### src/rtl/threshold_order_gen.sv
// threshold_order_gen
// Turns band-state transitions from the price threshold detector into
// BUY/SELL orders on a valid/ready handshake. Keeps a signed net position
// bounded by MAX_POSITION and ignores new events while an order is pending
// and for COOLDOWN_CYCLES cycles after each accepted order.

module threshold_order_gen #(
    parameter int MAX_POSITION    = 3,   // 1..7
    parameter int COOLDOWN_CYCLES = 4    // 0 is legal
) (
    input  logic              clk,
    input  logic              reset,        // synchronous, active low
    input  logic [1:0]        state_in,
    input  logic [7:0]        price,
    output logic              order_valid,
    input  logic              order_ready,
    output logic              order_side,   // 1 = BUY, 0 = SELL
    output logic [7:0]        order_price,
    output logic signed [3:0] position,
    output logic [7:0]        drop_count,
    output logic              err
);

    // Band codes produced by the detector.
    typedef enum logic [1:0] {
        CODE_INV  = 2'b00,
        CODE_BAND = 2'b01,
        CODE_LOW  = 2'b10,
        CODE_HIGH = 2'b11
    } band_t;

    typedef enum logic [1:0] {
        IDLE = 2'b00,
        PEND = 2'b01,
        COOL = 2'b10
    } fsm_t;

    // Counter is wide enough to hold COOLDOWN_CYCLES; one bit minimum so a
    // zero cooldown still elaborates.
    localparam int CNT_W = (COOLDOWN_CYCLES > 1) ? $clog2(COOLDOWN_CYCLES + 1) : 1;
    localparam logic [CNT_W-1:0] COOL_LOAD = CNT_W'(COOLDOWN_CYCLES);
    localparam logic [CNT_W-1:0] COOL_LAST = CNT_W'(1);

    localparam logic signed [3:0] POS_MAX = 4'(MAX_POSITION);
    localparam logic signed [3:0] POS_MIN = 4'(-MAX_POSITION);
    localparam logic signed [3:0] POS_ONE = 4'sd1;

    fsm_t             fsm;
    band_t            prev_state;
    logic [CNT_W-1:0] cool_cnt;

    logic code_valid;
    logic buy_evt;
    logic sell_evt;
    logic buy_ok;
    logic sell_ok;
    logic accept;
    logic drop;
    logic handshake;

    // Decode events from the current/previous band codes and classify each
    // one as accepted (starts an order) or dropped.
    always_comb begin
        // NOTE: every signal gets a default before any condition so no path
        // leaves it unassigned; otherwise synthesis infers a latch.
        code_valid = 1'b0;
        buy_evt    = 1'b0;
        sell_evt   = 1'b0;
        buy_ok     = 1'b0;
        sell_ok    = 1'b0;
        accept     = 1'b0;
        drop       = 1'b0;
        handshake  = order_valid && order_ready;

        if (state_in != CODE_INV) begin
            code_valid = 1'b1;
            // Entering LOW is a BUY, entering HIGH is a SELL, from either
            // BAND or the opposite extreme. Entering BAND is silent.
            buy_evt  = (state_in == CODE_LOW)  && (prev_state != CODE_LOW);
            sell_evt = (state_in == CODE_HIGH) && (prev_state != CODE_HIGH);
        end

        buy_ok  = (position < POS_MAX);
        sell_ok = (position > POS_MIN);

        // Only IDLE can take a new order; an event seen in PEND (including
        // the handshake edge) or COOL, or one failing the limit, is dropped.
        if (fsm == IDLE) begin
            accept = (buy_evt && buy_ok) || (sell_evt && sell_ok);
        end
        drop = (buy_evt || sell_evt) && !accept;
    end

    // Order FSM: owns the registered order outputs, the net position and the
    // cooldown counter.
    always_ff @(posedge clk) begin
        // NOTE: registered state is updated with non-blocking assignments so
        // every flop samples pre-edge values regardless of statement order.
        if (!reset) begin
            fsm         <= IDLE;
            order_valid <= 1'b0;
            order_side  <= 1'b0;
            order_price <= 8'd0;
            position    <= 4'sd0;
            cool_cnt    <= '0;
        end else begin
            case (fsm)
                IDLE: begin
                    if (accept) begin
                        fsm         <= PEND;
                        order_valid <= 1'b1;
                        order_side  <= buy_evt;
                        order_price <= price;
                    end
                end

                PEND: begin
                    // Side and price stay frozen until the order is taken.
                    if (handshake) begin
                        order_valid <= 1'b0;
                        position    <= order_side ? (position + POS_ONE)
                                                  : (position - POS_ONE);
                        cool_cnt    <= COOL_LOAD;
                        fsm         <= (COOLDOWN_CYCLES == 0) ? IDLE : COOL;
                    end
                end

                COOL: begin
                    // Leaving on the count of 1 makes COOL last exactly
                    // COOLDOWN_CYCLES cycles.
                    cool_cnt <= cool_cnt - COOL_LAST;
                    if (cool_cnt == COOL_LAST) begin
                        fsm <= IDLE;
                    end
                end

                default: begin
                    fsm <= IDLE;
                end
            endcase
        end
    end

    // Band-code history, invalid-code flag and the saturating drop counter.
    always_ff @(posedge clk) begin
        if (!reset) begin
            prev_state <= CODE_BAND;
            err        <= 1'b0;
            drop_count <= 8'd0;
        end else begin
            err <= !code_valid;
            // An invalid code leaves the history untouched, so returning to
            // the previous code afterwards is not a transition.
            if (code_valid) begin
                prev_state <= band_t'(state_in);
            end
            if (drop && (drop_count != 8'hFF)) begin
                drop_count <= drop_count + 8'd1;
            end
        end
    end

endmodule

### config.mk
export PLATFORM = asap7
export DESIGN_NAME = threshold_order_gen
export DESIGN_NICKNAME = d
export VERILOG_FILES = /design/src/rtl/threshold_order_gen.sv
export SDC_FILE = /design/constraint.sdc
export NUM_CORES = 1
export LEC_CHECK = 0
export BUFFER_PORTS_ARGS = -buffer_cell BUFx3_ASAP7_75t_R
export CAP_MARGIN = 15
export CORE_ASPECT_RATIO = 0.75
export CORE_MARGIN = 2
export CORE_UTILIZATION = 45
export CORNER = TC
export CTS_BUF_LIST = BUFx8_ASAP7_75t_R BUFx16f_ASAP7_75t_R
export CTS_CLUSTER_SIZE = 25
export DETAILED_ROUTE_END_ITERATION = 7
export PLACE_DENSITY = 0.68
export SETUP_SLACK_MARGIN = 20.0
export SYNTH_ARGS = -nofsm -noshare
export SYNTH_HDL_FRONTEND = slang
export SYNTH_SLANG_ARGS = --single-unit
### constraint.sdc
# times in ps, capacitances in fF
create_clock -name clk -period 585 [get_ports clk]
set_input_delay 117 -clock clk [delete_from_list [all_inputs] [get_ports clk]]
set_output_delay 117 -clock clk [all_outputs]
set_load 2 [all_outputs]
# Yosys cells after proc, flatten, opt, wreduce, memory -nomap -nowiden
# Cells that the tools add are included.
# classes
n_addsub	4
order_cmp	2
eq_ne	11
muxes	14
n_reduce_logical	20
# op_table
cell	count
2-bit inequality test (second input constant)	5
8-bit by 1-bit adder with 8-bit output (second input constant)	1
8-bit inequality test (second input constant)	1
1-bit logical AND	7
2-bit equality test (second input constant)	3
1-bit two-way mux	6
2-bit two-way mux	3
2-bit case mux with 3 select lines	1
3-bit case mux with 2 select lines	1
2-bit AND reduction	3
3-bit AND reduction	2
2-bit nonzero test	3
4-bit by 2-bit adder with 4-bit output (second input constant)	1
4-bit by 3-bit greater-than comparator with 1-bit output (second input constant)	1
4-bit by 3-bit less-than comparator with 1-bit output (second input constant)	1
4-bit two-way mux	1
4-bit by 2-bit subtractor with 4-bit output (second input constant)	1
3-bit by 1-bit equality test with 1-bit output (second input constant)	1
3-bit two-way mux	1
3-bit by 1-bit subtractor with 3-bit output (second input constant)	1
2-bit by 1-bit equality test with 1-bit output (second input constant)	1
1-bit zero test	2
2-bit zero test	1
1-bit logical OR	2
1-bit case mux with 2 select lines	1
# totals
ff_bits	30
out_inout_bits	23

# Longest topological paths before layout
# Gate-level depths: netlist of run 1.
# logic_depth
depth_word	9
mapped_depth	7
mapped_depth_nobuf	5

# Worst setup path after synthesis of run 1
# Ideal clock, no wire load.
# synth_timing
kind	input to register
start	input state_in[0]
end	register drop_count[6]
setup_time_ps	21.0
t_arrival_ps	287.2
required_time_ps	564.0
setup_slack_ps	276.8
cell_stages	6
path_cell_list	OA211x2 > OA211x2 > AO31x2 > BUFx6f > OR3x1 > AOI21x1
# synth_between
elab_chain_len	9
# synth_lines
item	line_no	source
from (decl)	13	input logic [1:0] state_in,
2-bit equality test (on tied branches)	79, 80	
1-bit logical AND (on tied branches)	79, 80	
1-bit two-way mux	75	if (state_in != CODE_INV) begin
1-bit logical AND	89	accept = (buy_evt && buy_ok) || (sell_evt && sell_ok);
1-bit logical OR	89	
1-bit two-way mux	88	if (fsm == IDLE) begin
1-bit zero test	91	drop = (buy_evt || sell_evt) && !accept;
1-bit logical AND *	91	
1-bit logical AND *	157	if (drop && (drop_count != 8'hFF)) begin
to (signal assigned)	158	drop_count <= drop_count + 8'd1;
to (decl)	20	output logic [7:0] drop_count,
# Mark *: on every way between the ends. The rest lies on a longest branch, timed or not.
# A chain may end at the register's enable or synchronous reset.

# Final worst setup path of run 1
# layout_timing
start	input state_in[0]
end	register drop_count[7]
# Same word-level chain as after synthesis.

==> results of run 1 <==
## cell type report
type                    instances  area [sq um]
clock inverters                 2       0.08748
multi-input cells             101         11.84
clock buffers                   5        0.8748
flip-flops and latches         30         8.748
well taps                      44         1.283
inverters                      43         1.895
fillers                       263         20.97
repair buffers                 35         3.062
## power by group through the flow
stage          Clock [mW]  Sequential, mW  Combinational [mW]
2_1_floorplan           0          0.0707              0.0218
3_3_place_gp            0          0.0716              0.0271
3_5_place_dp            0          0.0716              0.0276
4_1_cts            0.0505          0.0699              0.0277
5_1_grt            0.0526          0.0702              0.0290
6_report           0.0500          0.0699              0.0274
## metal layers
metal / vias to the layer above / global-route usage / part of all wire
M1: 666 / - / -
M2: 868 / 0.09277 / 0.39
M3: 84 / 0.08291 / 0.46
M4: 31 / 0.02221 / 0.084
M5: 0 / 0.01918 / 0.062
M6: 0 / 0 / 0
M7: - / 0 / 0
## sequential cells by signal (all words and copies together), names as in the netlist
name and count:
fsm 2, err 1, position 4, drop_count 8
prev_state 2, order_price 8, cool_cnt 3, order_side 1
order_valid 1
## kinds of logic after synthesis
logic type               share of synthesized area
buffers and inverters                       0.1175
adder cells (fa/ha/maj)                   0.008750
flip-flops                                  0.3750
XOR/XNOR                                   0.02063
AND/OR/NAND/NOR                             0.1781
AO/OA/AOI/OAI                               0.3000
## per-stage QoR
stage               hold slack (ps)  instance area [sq um]  power, mW  setup slack, ps
floorplan                     56.01                  23.33    0.09252            276.8
global placement              58.02                  26.83    0.09868            210.8
detailed placement            58.17                  26.83    0.09922            206.2
CTS                           58.74                  27.79     0.1482            260.5
global route                  60.65                  27.79     0.1518            250.6
finish                        58.81                  27.79     0.1473            257.5
## critical path, stage by stage
cell and delay, ps:
BUFx3 18, OA211x2 37, OA211x2 38, AO31x2 66
OR4x2 64, AOI21x1 14
## final timing paths
path | from | endpoint | slack [ps] | cells past startpoint
worst max register to register | prev_state[0] | drop_count[7] | 286 | 5
worst min register to register | drop_count[7] | drop_count[7] | 59 | 1
worst max-delay path | state_in[0] | drop_count[7] | 257 | 6
worst min-delay path | drop_count[7] | drop_count[7] | 59 | 1
## placed cells by master (no fill, tap or decap), drive strengths merged, types with 6 or more instances in the layout
cell / count
BUF: 40
AO211: 7
OA211: 22
OAI21: 8
AND2: 6
NAND2: 13
DFFHQN: 30
INV: 45
OA21: 8
## synthesized netlist by cell type (all sizes together)
library cell / n / area [sq um]
NOR3: 1 / 0.1604
XNOR2: 3 / 0.4811
NAND2: 13 / 1.137
INV: 43 / 1.895
AND5: 1 / 0.2916
AND4: 2 / 0.2041
FA: 1 / 0.2041
OAI21: 8 / 0.9331
AO21: 4 / 0.3499
OA21: 8 / 0.8165
OR4: 3 / 0.3208
AO31: 1 / 0.2333
OR2: 3 / 0.2916
NOR2: 5 / 0.4374
BUF: 9 / 0.8456
DFFHQN: 30 / 8.748
AND3: 4 / 0.3499
AO211: 7 / 1.633
AND2: 6 / 0.5249
OA211: 22 / 2.566
AOI21: 4 / 0.4666
OR3: 5 / 0.4374
==> impl_results.md, run 1 <==
* CTS root buffer: BUFx8
* Vias/cell at 6.342
* H-tree depth reported by CTS at 2
* DR vias at 1,649
* Number of I/O port buffers at 35
* Startpoint types: input port
* Final Hold Viols at 0
* Utilization after layout at 0.5700
* Fraction of layout cells with a size suffix above 1 at 0.4306
* Clk Latency, worst-skew pair at 46 ps
* CP Capture Type: register
* Postcts setup bufs at 0
* Vias in the first global route at 1,538
* Max-cap violations at 0
* Core ar. at 48.76 sq um
* First-pass GRT wire length at 717 um
* Number of cells upsized or downsized after cts at 0
* ANT nets after route at 0
* Switching power total at 0.03749 mW
* Largest net degree at the start of global routing at 35
* Warning count from the yosys run at 1
* Req. time, crit path at 618 ps
* Fmax achieved at 3.053 GHz
* Gr usage total at 0.04433
* Measured slew at the worst slew-check pin at 144.8 ps
* WL/cell at 1.685 um
* CTS tree: built
* CTS buffer count at 5
* Global route overflow at 0
* WS Path Type: in -> reg
* HP Class: reg -> reg
* M2 wire length at 169 um
* Initial DRT Pass Iterations at 4
* Sequential area share after synthesis at 0.3750
* Final wirelength at 438 um
* DR WL M3 at 203 um
* Die area at 126.0 sq um
* Final period util at 0.5598
* # IOs at 36
* CP arrival at 360 ps
* Switching share of power at 0.2545
* Non-filler cells in the finished layout at 260
* Row cnt at 22
* Status: finished, final reports clean
* Post-route DRC at 0
* Dpl cells at 253
* Hold-fix buffers, CTS at 0
* DP Wirelength at 335.4 um
* Power Density at 5302 nW/um^2
* Relative slew slack at 0.5476
* Number of diodes at 0
* Register clock-pin slew on the reported worst setup and hold paths at 13 ps
* VDD IR-drop max at 2011 uV
* Initial Util at 0.4785
* Clock network fraction of design power at 0.339
* Crit Path Max Fanout at 34
* Clock skew at 1.802 ps
* Clock buffer depth at 2
* RSZ-0062 raised after global routing: no
* Final RePlAce weighted congestion at 0.5280
* Iter 0 DRT Violations at 26
* P_int at 0.1098 mW
* Unique cell type count in the Yosys netlist at 27
* Die extent in x at 12.31 um
* Cells after Synth at 183
* Area growth from synthesis to layout at 19.13%
* Setup tns final at 0 ps
* Max-slew violation count at 0
* Mapped Avg Cell Area at 0.1275 sq um
* WL M4 at 37 um
* Combinational power share at 0.186
* Crit path time final at 327.5 ps
* Final setup fails at 0
* Lkg Pwr at 26.41 nW
* Sequential power share at 0.475
* FF+latch count, synth at 30
* NumNets Final at 230
* Clk sink count at 30
* Synthesized Nets at 197
* Synthesized area at 23.33 sq um
* Chip height at 10.24 um
Power figures use the tool's default switching activity.
==> run 2: changes to the inputs <==
==> constraint.sdc (replaced) <==
# times in ps, capacitances in fF
create_clock -name clk -period 330 [get_ports clk]
set_input_delay 66 -clock clk [delete_from_list [all_inputs] [get_ports clk]]
set_output_delay 66 -clock clk [all_outputs]
set_load 2 [all_outputs]
==> run 2 against run 1 <==
Effect of this change: sequential power rose by 77%; power rose by 78%; flip-flop and latch count did not move; critical path depth did not move; register-to-register slack got worse by 220 ps; via count fell by 2.1%; non-clock buffer count rose by 2; first-iteration DRC count rose by 120%; cell area rose by 0.63%; clock skew rose by 0.058 ps; critical path type is now reg -> reg; highest routed layer unchanged.
==> impl_results.md, run 2 (synthesized netlist as in run 1, its figures left out) <==
* Status: finished, final reports clean
* Number of cells upsized or downsized after cts at 0
* Worst R2R End: order_price[2]
* Final wirelength at 439 um
* Combinational power share at 0.189
* Vias in the first global route at 1,597
* Die area at 126.0 sq um
* Crit Path Max Fanout at 16
* WL M4 at 32 um
* Power consumption at 0.2624 mW
* Final period util at 0.7999
* Global route overflow at 0
* Gr usage total at 0.04412
* Multi-input logic area at 11.84 sq um
* Row cnt at 22
* Commonest non-fill, non-tap cell in the layout: INVx1
* RSZ-0062 raised after global routing: no
* Highest metal used: M5
* H-tree depth reported by CTS at 2
* Core ar. at 48.76 sq um
* Crit path time final at 264.0 ps
* Sequential cell area at 8.748 sq um
* Power Density at 9384 nW/um^2
* Iter 0 DRT Violations at 56
* Initial Util at 0.4785
* Max-slew violation count at 0
* Vias/cell at 6.164
* WHS Endpoint: err
* Switching power total at 0.06684 mW
* WL/cell at 1.676 um
* Die extent in x at 12.31 um
* Pre-CTS setup slack at 35.34 ps
* Measured slew at the worst slew-check pin at 80.32 ps
* Lkg Pwr at 26.64 nW
* Clock skew at 1.860 ps
* Req. time, crit path at 364 ps
* NumNets Final at 232
* Hold depth at 3
* Clk sink count at 30
* DR WL M3 at 204 um
* Final Hold Viols at 0
* Post-route DRC at 0
* Setup tns final at 0 ps
* # IOs at 36
* CTS buffer count at 5
* CP Capture Type: register
* VDD IR-drop max at 3214 uV
* CP max stage delay at 62 ps
* Hold Crit Start: state_in[1]
* CP most frequent cell: OA211x2
* Clock network fraction of design power at 0.338
* Worst-path cell chain: OA211x2, OA211x2, AO31x2, BUFx3, NAND2x1, OA211x2
* P_int at 0.1956 mW
* Area growth from synthesis to layout at 19.87%
* Clk Latency, worst-skew pair at 46 ps
* First-pass GRT wire length at 718 um
* CTS tree: built
* CTS root buffer: BUFx8
* DR vias at 1,615
* Register clock-pin slew on the reported worst setup and hold paths at 13 ps
* CP arrival at 298 ps
* Hold-fix buffers, CTS at 0
* Fraction of layout cells with a size suffix above 1 at 0.4358
* Top Registers: drop_count x8, order_price x8, position x4
* Chip height at 10.24 um
* Startpoint types: register
* Fillcell total at 245
* HP Class: in -> reg
* Max-cap violations at 0
* Number of I/O port buffers at 35
* Number of diodes at 0
* Fin worst setup slack at 66.03 ps
* Initial DRT Pass Iterations at 2
* Hold_ws at 50.92 ps
* M2 wire length at 175 um
* DP Wirelength at 352 um
* Fmax achieved at 3.788 GHz
* Clock buffer depth at 2
* ANT nets after route at 0
* Final RePlAce weighted congestion at 0.5298
* Final setup fails at 0
* R2R depth at 6
* Critical-path top delay cell: DFFHQNx1
* WS Path Type: reg -> reg
* RR Startpoint: prev_state[0]
* Relative slew slack at 0.7490
* Utilization after layout at 0.5736
* R2R setup slack at 66 ps
* Most frequent cells in the layout: INVx1, BUFx3, DFFHQNx1
* Largest net degree at the start of global routing at 29
* Switching share of power at 0.2547
* Sequential power share at 0.473
* Postcts setup bufs at 0
-- run 2: how the worst max path moves through the flow --
| stage | startpoint | end | slack, ps | depth (start not counted) |
|---|---|---|---|---|
| after floorplan | state_in[0] | drop_count[6] | 73 | 6 |
| after global placement | state_in[0] | order_price[1] | 40 | 7 |
| after detailed placement | state_in[1] | order_price[2] | 35 | 7 |
| after CTS | prev_state[0] | order_price[2] | 66 | 6 |
| after global routing | fsm[1] | order_price[3] | 59 | 6 |
| final | prev_state[0] | order_price[2] | 66 | 6 |
-- run 2: layout make-up --
class                   count  share of cell area
well taps                  44             0.04588
repair buffers             37              0.1157
multi-input cells         101              0.4234
inverters                  43             0.06778
clock buffers               5             0.03128
flip-flops and latches     30              0.3128
clock inverters             2            0.003128
-- run 2: power groups by stage --
stage / logic [mW] / registers, mW / clock network [mW]
2_1_floorplan: 0.0386 / 0.125 / 0
3_3_place_gp: 0.0491 / 0.127 / 0
3_5_place_dp: 0.0500 / 0.127 / 0
4_1_cts: 0.0501 / 0.124 / 0.0894
5_1_grt: 0.0522 / 0.125 / 0.0934
6_report: 0.0495 / 0.124 / 0.0888
-- run 2: critical path: cells and delay by family (launching register included) --
kind | cells | cell delay (ps)
simple gates | 1 | 16
compound gates | 4 | 134
flops | 1 | 62
buf+inv | 1 | 38
-- run 2: metal layers --
| metal | global-route usage | up-vias |
|---|---|---|
| M7 | 0 | - |
| M3 | 0.08291 | 67 |
| M5 | 0.01817 | 0 |
| M4 | 0.02253 | 30 |
| M2 | 0.09242 | 848 |
| M6 | 0 | 0 |
| M1 | - | 670 |
-- run 2: metrics by stage --
stage / cell area [sq um] / cells
after floorplan: 23.33 / 183
after global placement: 27.00 / 255
after detailed placement: 27.00 / 255
after CTS: 27.96 / 262
after global routing: 27.96 / 262
final: 27.96 / 262
==> run 3: changes to the inputs <==
==> constraint.sdc (replaced) <==
# times in ps, capacitances in fF
create_clock -name clk -period 250 [get_ports clk]
set_input_delay 50 -clock clk [delete_from_list [all_inputs] [get_ports clk]]
set_output_delay 50 -clock clk [all_outputs]
set_load 2 [all_outputs]
==> run 3 against run 2 <==
Effect of this change: via count is 7.7% higher; hold slack worse by 4.5 ps; non-clock buffer count is 28 higher; worst setup slack worse by 58 ps; die area stayed put; critical path type unchanged; sequential power is 31% higher; first-iteration DRC count is 8.9% lower; core utilization is 6.6 points higher; flip-flop and latch count stayed put; sequential share of layout area is 3.2 points lower; combinational power is 66% higher.
==> impl_results.md, run 3 (synthesized netlist as in run 1, its figures left out) <==
* Largest net degree at the start of global routing at 29
* WL/cell at 1.632 um
* Startpoint types: register
* Chip height at 10.24 um
* RR Startpoint: prev_state[0]
* Max-cap violations at 0
* Post-route DRC at 0
* Clock buffer depth at 2
* Lkg Pwr at 32.31 nW
* Fin worst setup slack at 8.107 ps
* Number of I/O port buffers at 35
* Fillcell total at 245
* Fraction of layout cells with a size suffix above 1 at 0.5304
* Initial DRT Pass Iterations at 2
* CP max stage delay at 54 ps
* Hold Crit Start: reset
* RSZ-0062 raised after global routing: yes
* Register clock-pin slew on the reported worst setup and hold paths at 14 ps
* Power Density at 12,860 nW/um^2
* Clock skew at 1.985 ps
* Number of diodes at 0
* Iter 0 DRT Violations at 51
* Crit Path Max Fanout at 8
* HP Class: in -> reg
* Die extent in x at 12.31 um
* Clk sink count at 30
* Hold_ws at 46.46 ps
* R2R depth at 6
* Vias/cell at 5.979
* Final wirelength at 475 um
* Status: finished, final reports clean
* CP most frequent cell: OA211x2
* Multi-input logic area at 11.97 sq um
* CTS buffer count at 5
* Utilization after layout at 0.6400
* CTS root buffer: BUFx8
* Commonest non-fill, non-tap cell in the layout: BUFx3
* Power consumption at 0.4013 mW
* WL M4 at 40 um
* Measured slew at the worst slew-check pin at 60.15 ps
* H-tree depth reported by CTS at 2
* DR vias at 1,740
* Most frequent cells in the layout: BUFx3, INVx1, DFFHQNx1
* Row cnt at 22
* M2 wire length at 195 um
* Final RePlAce weighted congestion at 0.5146
* Global route overflow at 0
* Hold depth at 2
* Req. time, crit path at 285 ps
* DP Wirelength at 373.7 um
* Critical-path top delay cell: DFFHQNx1
* CP Depth at 6
* Area growth from synthesis to layout at 33.75%
* DR WL M3 at 224 um
* Core ar. at 48.76 sq um
* Sequential cell area at 8.748 sq um
* Vias in the first global route at 1,708
* WS Path Type: reg -> reg
* Final setup fails at 0
* R2R setup slack at 8 ps
* CP Capture Type: register
* Crit path time final at 241.9 ps
* VDD IR-drop max at 5279 uV
* Top Registers: drop_count x8, order_price x8, position x4
* First-pass GRT wire length at 782 um
* CP delay by family, top: compound AO/OA/AOI/OAI gates
* CTS tree: built
* # IOs at 36
* ANT nets after route at 0
* Initial Util at 0.4785
* Gr usage total at 0.04809
* Final period util at 0.9676
* Worst-path cell chain: OA211x2, OA211x2, AO31x2, BUFx6f, OAI21x1, OA211x2
* CP arrival at 277 ps
* Clk Latency, worst-skew pair at 46 ps
* Worst Path Buf+Inv at 1
* Relative slew slack at 0.8120
* Die area at 126.0 sq um
* Worst R2R End: drop_count[3]
* Final Hold Viols at 0
* NumNets Final at 260
* Pre-CTS setup slack at -13.87 ps
* WHS Endpoint: drop_count[5]
* Fmax achieved at 4.134 GHz
* Max-slew violation count at 0
==> run 3: area by class of cell <==
type / count / share of cell area
well taps: 44 / 0.04112
flip-flops and latches: 30 / 0.2804
inverters: 43 / 0.06168
clock buffers: 8 / 0.04486
repair buffers: 65 / 0.1883
multi-input cells: 101 / 0.3836
==> run 3: how the worst max path moves through the flow <==
stage                     endpoint     startpoint
floorplan            drop_count[6]  prev_state[0]
global placement    order_price[1]    state_in[0]
detailed placement  order_price[1]    state_in[0]
CTS                  drop_count[5]  prev_state[0]
global route         drop_count[6]  prev_state[0]
finish               drop_count[3]  prev_state[0]
==> run 3: what timing repair did <==
| item | CTS | global route |
|---|---|---|
| hold buffers | 0 | 0 |
| pin swaps | 14 | 6 |
| setup buffers | 2 | 2 |
| endpoints found under the hold margin | 0 | 0 |
| setup endpoints to repair | 16 | 18 |
| cloned | 2 | 0 |
| gates resized for setup | 4 | 5 |
==> run 3: per-stage QoR <==
stage | TNS [ps] | instances | instance area (sq um)
2_1_floorplan | 0 | 183 | 23.34
3_3_place_gp | -105.2 | 277 | 29.00
3_5_place_dp | -134.2 | 277 | 29.00
4_1_cts | 0 | 289 | 30.85
5_1_grt | -0.6231 | 291 | 31.20
6_report | 0 | 291 | 31.20
==> run 3: metal layers <==
layer / part of all wire / vias to the layer above / GRT usage
M7: 0 / - / 0
M6: 0 / 0 / 0
M5: 0.029 / 0 / 0.01178
M4: 0.084 / 22 / 0.02094
M3: 0.47 / 81 / 0.09698
M2: 0.41 / 910 / 0.1031
M1: - / 727 / -
==> run 3: power by group <==
part	total [mW]	leakage, nW	switching (mW)	internal [mW]
clock network	0.157	1.91	0.0496	0.108
registers	0.162	6.68	0.00557	0.156
logic	0.0824	23.7	0.0384	0.0439
total	0.401	32.3	0.0936	0.308
